File: src/rtl/clk_div_sched_if.sv
// Ratio-change handshake between the requesters and the shared divider controller.
interface clk_div_sched_if #(
    parameter int N_REQ = 4,
    parameter int DIV_W = 8
);
    logic [N_REQ-1:0]       req;
    logic [N_REQ*DIV_W-1:0] div_val;
    logic [N_REQ-1:0]       grant;
    logic [N_REQ-1:0]       ack;
    logic                   err;

    modport master (output req, output div_val, input grant, input ack, input err);
    modport slave  (input req, input div_val, output grant, output ack, output err);
endinterface

File: src/rtl/clk_div_sched.sv
// clk_div_sched: programmable divider shared round-robin by N_REQ requesters; CLK_DIV_SCHED_GATE_EN adds clk_en gating.
// Latency: grant 1 cycle after req; ack 2..div_active+1 cycles after grant.
// Backpressure: requesters hold req until ack; new ratios only load at a divider period boundary.
module clk_div_sched #(
    parameter int N_REQ       = 4,
    parameter int DIV_W       = 8,
    parameter int DEFAULT_DIV = 3
) (
    input  logic             clk_in,
    input  logic             rst_n,
`ifdef CLK_DIV_SCHED_GATE_EN
    input  logic             clk_en,
`endif
    clk_div_sched_if.slave   bus,
    output logic             busy,
    output logic [DIV_W-1:0] div_active,
    output logic             clk_out
);
    localparam int IDX_W = (N_REQ > 1) ? $clog2(N_REQ) : 1;
    localparam logic [N_REQ-1:0] ONE = {{(N_REQ-1){1'b0}}, 1'b1};

    typedef enum logic [1:0] {S_IDLE, S_GRANT, S_WAIT} state_t;

    state_t           state, state_nxt;
    logic [IDX_W-1:0] rr_ptr, rr_nxt, sel, sel_nxt, sel_inc, pick;
    logic             pick_vld;
    logic [DIV_W-1:0] pend, pend_nxt, cnt, cnt_nxt, hi_len;
    logic [N_REQ-1:0] masked, grant_nxt, ack_nxt;
    logic             err_nxt, boundary, load;

    // ---------------- divider ----------------
    assign hi_len   = div_active >> 1;
    assign boundary = (cnt == div_active - 1'b1);
    assign load     = (state == S_WAIT) && boundary;

    always_comb begin
        cnt_nxt = boundary ? '0 : cnt + 1'b1;
`ifdef CLK_DIV_SCHED_GATE_EN
        // Parked at the last count, clk_out naturally evaluates low.
        if (boundary && !clk_en) cnt_nxt = cnt;
`endif
    end

    always_ff @(posedge clk_in or negedge rst_n) begin
        if (!rst_n) begin
            cnt        <= DIV_W'(DEFAULT_DIV - 1);
            div_active <= DIV_W'(DEFAULT_DIV);
            clk_out    <= 1'b0;
        end else if (load) begin
            div_active <= pend;
`ifdef CLK_DIV_SCHED_GATE_EN
            cnt        <= clk_en ? '0 : pend - 1'b1;
            clk_out    <= clk_en && ((pend >> 1) != '0);
`else
            cnt        <= '0;
            clk_out    <= (pend >> 1) != '0;
`endif
        end else begin
            cnt        <= cnt_nxt;
            clk_out    <= (cnt_nxt < hi_len);
        end
    end

    // ---------------- arbiter ----------------
    // Masking with ack keeps a just-serviced requester from winning again before it drops req.
    assign masked  = bus.req & ~bus.ack;
    assign sel_inc = (sel == IDX_W'(N_REQ - 1)) ? '0 : sel + 1'b1;

    always_comb begin
        pick     = '0;
        pick_vld = 1'b0;
        for (int k = N_REQ - 1; k >= 0; k--) begin
            if (masked[(int'(rr_ptr) + k) % N_REQ]) begin
                pick     = IDX_W'((int'(rr_ptr) + k) % N_REQ);
                pick_vld = 1'b1;
            end
        end
    end

    // ---------------- FSM ----------------
    always_ff @(posedge clk_in or negedge rst_n) begin
        if (!rst_n) state <= S_IDLE;
        else        state <= state_nxt;
    end

    always_comb begin
        state_nxt = state;
        case (state)
            S_IDLE:  if (pick_vld) state_nxt = S_GRANT;
            S_GRANT: state_nxt = (pend < DIV_W'(2)) ? S_IDLE : S_WAIT;
            S_WAIT:  if (boundary) state_nxt = S_IDLE;
            default: state_nxt = S_IDLE;
        endcase
    end

    always_comb begin
        grant_nxt = bus.grant;
        ack_nxt   = '0;
        err_nxt   = 1'b0;
        pend_nxt  = pend;
        sel_nxt   = sel;
        rr_nxt    = rr_ptr;
        case (state)
            S_IDLE: if (pick_vld) begin
                grant_nxt = ONE << pick;
                pend_nxt  = bus.div_val[int'(pick)*DIV_W +: DIV_W];
                sel_nxt   = pick;
            end
            S_GRANT: if (pend < DIV_W'(2)) begin
                grant_nxt = '0;
                ack_nxt   = ONE << sel;
                err_nxt   = 1'b1;
                rr_nxt    = sel_inc;
            end
            S_WAIT: if (boundary) begin
                grant_nxt = '0;
                ack_nxt   = ONE << sel;
                rr_nxt    = sel_inc;
            end
            default: ;
        endcase
    end

    always_ff @(posedge clk_in or negedge rst_n) begin
        if (!rst_n) begin
            bus.grant <= '0;
            bus.ack   <= '0;
            bus.err   <= 1'b0;
            pend      <= '0;
            sel       <= '0;
            rr_ptr    <= '0;
        end else begin
            bus.grant <= grant_nxt;
            bus.ack   <= ack_nxt;
            bus.err   <= err_nxt;
            pend      <= pend_nxt;
            sel       <= sel_nxt;
            rr_ptr    <= rr_nxt;
        end
    end

    assign busy = (state != S_IDLE);
endmodule

File: src/flat_wrapper.sv
// flat-port wrapper written by rule: the top's interface ports become plain ports
module clk_div_sched_flat 
#(
    parameter int N_REQ       = 4,
    parameter int DIV_W       = 8,
    parameter int DEFAULT_DIV = 3
)
  (clk_in, rst_n, busy, div_active, clk_out, bus_req, bus_div_val, bus_grant, bus_ack, bus_err);
  clk_div_sched_if #(.N_REQ(N_REQ), .DIV_W(DIV_W)) bus_i ();
  input  logic clk_in;
  input  logic rst_n;
  output logic busy;
  output logic [DIV_W-1:0] div_active;
  output logic clk_out;
  input wire logic [$bits(bus_i.req)-1:0] bus_req;
  input wire logic [$bits(bus_i.div_val)-1:0] bus_div_val;
  output wire logic [$bits(bus_i.grant)-1:0] bus_grant;
  output wire logic [$bits(bus_i.ack)-1:0] bus_ack;
  output wire logic [$bits(bus_i.err)-1:0] bus_err;
  assign bus_i.req = bus_req;
  assign bus_i.div_val = bus_div_val;
  assign bus_grant = bus_i.grant;
  assign bus_ack = bus_i.ack;
  assign bus_err = bus_i.err;
  clk_div_sched #(.N_REQ(N_REQ), .DIV_W(DIV_W), .DEFAULT_DIV(DEFAULT_DIV)) u_core (.clk_in(clk_in), .rst_n(rst_n), .bus(bus_i), .busy(busy), .div_active(div_active), .clk_out(clk_out));
endmodule
File: config.mk
export PLATFORM = asap7
export DESIGN_NAME = clk_div_sched_flat
export DESIGN_NICKNAME = d
export VERILOG_FILES = /design/src/rtl/clk_div_sched_if.sv /design/src/rtl/clk_div_sched.sv /design/src/flat_wrapper.sv
export SDC_FILE = /design/constraint.sdc
export NUM_CORES = 1
export LEC_CHECK = 0
export BUFFER_PORTS_ARGS = -buffer_cell BUFx4_ASAP7_75t_R
export CELL_PAD_IN_SITES_DETAIL_PLACEMENT = 1
export CELL_PAD_IN_SITES_GLOBAL_PLACEMENT = 2
export CORE_ASPECT_RATIO = 1.4
export CORE_MARGIN = 3
export CORE_UTILIZATION = 40
export CORNER = BC
export CTS_CLUSTER_SIZE = 28
export DETAILED_ROUTE_END_ITERATION = 12
export GPL_ROUTABILITY_DRIVEN = 0
export PLACE_DENSITY = 0.86
export SLEW_MARGIN = 20
export SYNTH_ARGS = -nofsm -noshare
export SYNTH_HDL_FRONTEND = slang
export SYNTH_SLANG_ARGS = --single-unit
File: constraint.sdc
# times in ps, capacitances in fF
create_clock -name clk_in -period 700 [get_ports clk_in]
set_clock_uncertainty 10 [all_clocks]
set_input_delay 140 -clock clk_in [delete_from_list [all_inputs] [get_ports clk_in]]
set_output_delay 140 -clock clk_in [all_outputs]
set_load 0.5 [all_outputs]
==> results.sh, run 1 <==
export IMPL_detail_route_wirelength_um=886
export IMPL_cts_resized_gates=0
export IMPL_yosysSeqAreaShare=0.403
export IMPL_routedLengthm2_um=267
export IMPL_grt_setup_unrepaired="no"
export IMPL_grt_pass1_wl_mm=1.37
export IMPL_fp_dieArea_sq_um=248
export IMPL_synth_top_area_cell="DFFASRHQNx1"
export IMPL_slew_at_the_pin_with_the_worst_max_slew_slack_ps=121
export IMPL_worst_hold_path_type="reg -> reg"
export IMPL_cts_buf_count=5
export IMPL_post_route_util=0.525
export IMPL_power_ir_vdd_worst_mv=1.69
export IMPL_detailed_place_hpwl_um=746
export IMPL_layout_worst_path_cycle_share=0.461
export IMPL_wl_per_instance_um=1.99
export IMPL_n_fill_cell=651
export IMPL_drive_gt1_frac=0.387
export IMPL_global_route_usage_total=0.0439
export IMPL_synth_area_leaders="DFFASRHQNx1 40%, AO21x1 7.0%, AND2x2 6.0%, XNOR2x2 5.1%, NAND2x1 4.9%"
export IMPL_drt_vias_per_instance=6.01
export IMPL_die_height_um=17.5
export IMPL_rr_worst_depth=8
export IMPL_synthTopCellsByCount="40 x DFFASRHQNx1, 30 x AO21x1, 30 x INVx1"
export IMPL_synthToLayoutAreaGrowth_pct=26.0
export IMPL_power_per_cell_area_nw_per_um2=6560
export IMPL_clock_sink_count=40
export IMPL_status="finished, final reports clean"
export IMPL_path_class="reg -> reg"
export IMPL_worstPathMaxFanout=20
export IMPL_synth_cell_types=32
export IMPL_hold_viol_final=0
export IMPL_first_global_vias=2679
export IMPL_yosysWarningCount=1
export IMPL_post_synthesis_sequential_element_count=40
export IMPL_finalSetupTns_ps=0
export IMPL_synth_avg_cell_area_sq_um=0.138
export IMPL_netlist_area_leader_share=0.403
export IMPL_clock_tree_from_tritoncts="built"
export IMPL_worstPathArrival_ps=343
export IMPL_timing_fmax_mhz=3100
export IMPL_critical_path_required_ps=720
export IMPL_clock_tree_root_cell="BUFx4"
export IMPL_maxCapViolCount=0
export IMPL_grt_start_max_net_pins=41
export IMPL_cts_buffer_depth=2
export IMPL_detailroute_wirelength_m4_um=136
export IMPL_antenna_left=0
export IMPL_postCtsSetupRepairBufs=0
export IMPL_clock_latency_late_sink_ps=42
export IMPL_die_w_um=14.2
export IMPL_post_synth_instance_area_sq_um=37.6
export IMPL_start_util=0.417
export IMPL_antenna_diode_count=0
export IMPL_core_region_area_sq_um=90.3
export IMPL_detail_route_first_pass_iterations=3
export IMPL_timing_final_max_slew_violations=0
export IMPL_holdBufCountCts=0
export IMPL_number_of_input_and_output_port_buffers_inserted=56
export IMPL_top_level_ports=57
export IMPL_ys_dominant_reg_cell="DFFASRHQNx1"
export IMPL_synthMostInstantiatedCell="DFFASRHQNx1"
export IMPL_clkSlewWorstSetupHoldPaths_ps=17
export IMPL_overflow=0
export IMPL_report_final_setup_viol=0
export IMPL_area_sequential_sq_um=15.2
export IMPL_postSynth_asyncResetShare=1.00
export IMPL_multi_input_comb_area_sq_um=20.2
export IMPL_routed_via_count=2680
export IMPL_route_detailed_drc=0
export IMPL_netlist_instances=272
export IMPL_detailroute_wirelength_m3_um=442
export IMPL_worstHoldPathCells=2
export IMPL_reg2reg_slack_ps=377
export IMPL_setup_worst_path_end_class="register"
export IMPL_critical_path_startpoint_type="register"
export IMPL_h_tree_depth=2
export IMPL_max_slew_margin=0.623
export IMPL_static_leakage_power_nw=26.0
export IMPL_number_of_rows_in_the_core_area=41
export IMPL_timing_final_crit_period_ps=323
export IMPL_drtIter0Drc=59
export IMPL_finish_net_count=401
[through the flow]
stage | power (W) | cells | instance area, sq um | setup WS, ps | hold slack, ps
after global placement | 0.000259 | 438 | 46.6 | 348 | 37.8
after detailed placement | 0.000260 | 438 | 46.6 | 346 | 38.2
after CTS | 0.000314 | 446 | 47.4 | 376 | 37.8
after floorplan | 0.000232 | 311 | 39.3 | 374 | 36.3
after global routing | 0.000326 | 446 | 47.4 | 369 | 39.5
final | 0.000311 | 446 | 47.4 | 377 | 37.4
[worst max-delay path, cell delays in order, from the launching register on]
cell         delay (ps)
DFFASRHQNx1          59
AND4x1               32
AND3x2               25
OR3x1                15
AND5x2               36
AND3x1               69
OR2x2                35
AND2x2               16
AO21x1               11
[registers in the layout (all words and copies together) (netlist names)]
name               count
u_core.state           2
u_core.bus.grant       4
u_core.sel             2
u_core.rr_ptr          2
u_core.bus.ack         4
u_core.pend            8
u_core.bus.err         1
u_core.div_active      8
u_core.cnt             8
u_core.clk_out         1
[layout make-up]
cell class,instances,share of cell area
tie,40,0.0369
inverter,30,0.0277
sequential,40,0.320
clock buffer,8,0.0175
multi-input combinational,190,0.427
tap,82,0.0504
timing repair buffer,56,0.121
[layout by cell type, fill, tap and decap left out, drive strengths merged, types with 2 or more instances in the layout]
master	n
AND2	26
AND3	14
AND4	6
AO21	31
AO221	2
AO222	7
AO32	4
AOI21	4
AOI211	3
BUF	64
DFFASRHQN	40
INV	30
NAND2	21
NOR2	18
OA21	16
OA211	4
OAI21	2
OR2	2
OR3	3
OR4	3
TIEHI	40
XNOR2	12
XOR2	6
[layer usage]
layer | share of wire | global-route usage | vias up
M1 | - | - | 1076
M2 | 0.30 | 0.0699 | 1459
M3 | 0.50 | 0.0913 | 110
M4 | 0.15 | 0.0381 | 35
M5 | 0.045 | 0.0159 | 0
M6 | 0 | 0 | 0
M7 | 0 | 0 | -
[final timing paths]
check	start	end
setup / recovery	u_core.div_active[1]$_DFFE_PN1P_	u_core.rr_ptr[1]$_DFFE_PN0P_
hold / removal	u_core.pend[0]$_DFFE_PN0P_	u_core.div_active[0]$_DFFE_PN1P_
setup reg to reg	u_core.div_active[1]$_DFFE_PN1P_	u_core.rr_ptr[1]$_DFFE_PN0P_
hold reg to reg	u_core.pend[0]$_DFFE_PN0P_	u_core.div_active[0]$_DFFE_PN1P_
max in group asynchronous	rst_n	u_core.cnt[1]$_DFF_PN1_
min in group asynchronous	rst_n	u_core.cnt[6]$_DFF_PN0_
[where the power goes]
group	internal, W	total (W)	leakage [nW]	switching [W]
combinational	0.0000751	0.000146	21.1	0.0000706
sequential	0.0000905	0.000111	4.29	0.0000204
clock	0.0000272	0.0000545	0.620	0.0000274
total	0.000193	0.000311	26.0	0.000118
[cells by family (layout without fill, tap and decap cells)]
kind of cell,Yosys count,in the layout,synth area share
other,1,40,0.00116
DFF,40,40,0.403
AOI/OAI and AO/OA,75,75,0.222
xor gates and xnor gates,18,18,0.0767
adders and majority gates,1,1,0.00349
buffers and inverters,41,94,0.0581
and+or+nand+nor,96,96,0.235
Power figures use the tool's default switching activity.
==> inputs of run 2 (changes only) <==
Settings changed: CORE_UTILIZATION 40 to 33, PLACE_DENSITY 0.86 to 0.76.
Clock period 700 ps to 270 ps, I/O delays scaled along.
==> results.sh, run 2 (synthesis gave the netlist of run 1 again) <==
export IMPL_overflow=0
export IMPL_max_slew_margin=0.699
export IMPL_grt_setup_unrepaired="no"
export IMPL_grt_pass1_wl_mm=1.45
export IMPL_clkSlewWorstSetupHoldPaths_ps=17
export IMPL_dp_cells=461
export IMPL_internal_power_w=0.000509
export IMPL_layout_cells_most_common="BUFx4"
export IMPL_power_per_cell_area_nw_per_um2=16800
export IMPL_timing_final_crit_period_ps=258
export IMPL_timing_critical_path_slowest_cell_delay_ps=47
export IMPL_drive_gt1_frac=0.412
export IMPL_detailed_place_hpwl_um=793
export IMPL_clock_tree_root_cell="BUFx4"
export IMPL_static_leakage_power_nw=28.0
export IMPL_clock_sink_count=40
export IMPL_worstPathCellList="AND4x1 > AND3x2 > OR3x1 > AND5x2 > NAND2x1 > AO21x2 > AOI221x1 > AO221x1"
export IMPL_h_tree_depth=2
export IMPL_global_route_usage_total=0.0413
export IMPL_start_util=0.346
export IMPL_power_switching_share=0.381
export IMPL_clock_tree_from_tritoncts="built"
export IMPL_status="finished, final reports clean"
export IMPL_detail_route_wirelength_um=935
export IMPL_area_sequential_sq_um=15.2
export IMPL_setup_worst_path_end_class="register"
export IMPL_antenna_left=0
export IMPL_worstPathArrival_ps=277
export IMPL_report_final_setup_viol=0
export IMPL_cts_buffer_depth=2
export IMPL_timing_final_max_slew_violations=0
export IMPL_path_class="reg -> reg"
export IMPL_die_height_um=18.6
export IMPL_route_detailed_drc=0
export IMPL_timing_fmax_mhz=3880
export IMPL_first_global_vias=2826
export IMPL_slew_at_the_pin_with_the_worst_max_slew_slack_ps=96.2
export IMPL_wl_per_instance_um=1.99
export IMPL_p_clk_frac=0.172
export IMPL_worst_hold_path_type="in -> async"
export IMPL_detailroute_wirelength_m3_um=486
export IMPL_sequentialPowerShare=0.350
export IMPL_postCtsSetupRepairBufs=0
export IMPL_core_region_area_sq_um=109
export IMPL_total_power_w=0.000823
export IMPL_critical_path_startpoint_type="register"
export IMPL_fp_dieArea_sq_um=280
export IMPL_worstPathMaxFanout=9
export IMPL_comb_power_share=0.478
export IMPL_holdBufCountCts=0
export IMPL_multi_input_comb_area_sq_um=20.2
export IMPL_routedLengthm2_um=282
export IMPL_post_route_util=0.449
export IMPL_layout_worst_path_cycle_share=0.955
export IMPL_n_fill_cell=744
export IMPL_drtIter0Drc=47
export IMPL_power_ir_vdd_worst_mv=3.96
export IMPL_top_level_ports=57
export IMPL_finish_net_count=416
export IMPL_number_of_rows_in_the_core_area=45
export IMPL_drt_vias_per_instance=5.87
export IMPL_timing_critical_path_slowest_stage_cell="DFFASRHQNx1"
export IMPL_synthToLayoutAreaGrowth_pct=30.1
export IMPL_critical_path_required_ps=289
export IMPL_antenna_diode_count=0
export IMPL_top_regs="u_core.cnt: 8 flops, u_core.div_active: 8 flops, u_core.pend: 8 flops"
export IMPL_grt_start_max_net_pins=41
export IMPL_detailroute_wirelength_m4_um=126
export IMPL_netSwitchingPower_w=0.000314
export IMPL_detail_route_first_pass_iterations=3
export IMPL_final_cell_mix="61 x BUFx4, 40 x DFFASRHQNx1, 40 x TIEHIx1, 30 x INVx1, 30 x AO21x1"
export IMPL_maxCapViolCount=0
export IMPL_cts_buf_count=5
export IMPL_hold_viol_final=0
export IMPL_die_w_um=15.0
export IMPL_cts_resized_gates=0
export IMPL_finalSetupTns_ps=0
export IMPL_finalNonFillerCells=469
export IMPL_clock_latency_late_sink_ps=42
export IMPL_number_of_input_and_output_port_buffers_inserted=56
export IMPL_routed_via_count=2754
## run 2: cell count changes in the layout (fill, tap and decap cells not counted), sizes merged
| cell | previous run | this run |
|---|---|---|
| BUF | 64 | 79 |
## run 2: worst max-delay path, delay by kind of cell, from the launching register on
family / cells / cell delay, ps
AO/OA/AOI/OAI: 3 / 59
flip-flops: 1 / 47
AND/OR/NAND/NOR: 5 / 127
## run 2: power by group through the flow
stage / Combinational (W) / Clock (W) / Sequential [W]
floorplan: 0.000321 / 0 / 0.000280
global placement: 0.000395 / 0 / 0.000293
detailed placement: 0.000398 / 0 / 0.000293
CTS: 0.000400 / 0.000144 / 0.000289
global route: 0.000418 / 0.000150 / 0.000292
finish: 0.000394 / 0.000141 / 0.000288
## run 2: cell type report
| type | instances | area share |
|---|---|---|
| multi-input cells | 190 | 0.413 |
| tie cells | 40 | 0.0357 |
| repair buffers | 71 | 0.144 |
| flip-flops and latches | 40 | 0.310 |
| inverters | 30 | 0.0268 |
| well taps | 90 | 0.0536 |
| clock buffers | 8 | 0.0170 |
## run 2: path summary, 6_finish.rpt
kind / start / end / slack (ps) / depth (start not counted)
max: u_core.div_active[0]$_DFFE_PN1P_ / u_core.clk_out$_DFF_PN0_ / 12 / 8
min: rst_n / u_core.cnt[7]$_DFF_PN0_ / 9 / 1
max reg2reg: u_core.div_active[0]$_DFFE_PN1P_ / u_core.clk_out$_DFF_PN0_ / 12 / 8
min reg2reg: u_core.pend[0]$_DFFE_PN0P_ / u_core.div_active[0]$_DFFE_PN1P_ / 36 / 2
max in group asynchronous: rst_n / u_core.cnt[1]$_DFF_PN1_ / 189 / 1
min in group clk_in: u_core.pend[0]$_DFFE_PN0P_ / u_core.div_active[0]$_DFFE_PN1P_ / 36 / 2
## run 2: metrics by stage
stage               hold WS (ps)  cell area (sq um)  setup WS [ps]
global route                9.95               48.9           5.89
global placement            38.0               48.1           14.5
finish                      8.90               48.9           12.1
CTS                         13.2               48.9           12.0
floorplan                   18.2               39.3           7.49
detailed placement          38.1               48.1           13.2
## run 2: metal layers
metal  global-route usage  part of all wire  up-vias
M7                      0                 0        -
M6                      0                 0        0
M5                 0.0144             0.043        0
M4                 0.0327              0.13       34
M3                 0.0899              0.52      103
M2                 0.0646              0.30     1511
M1                      -                 -     1106
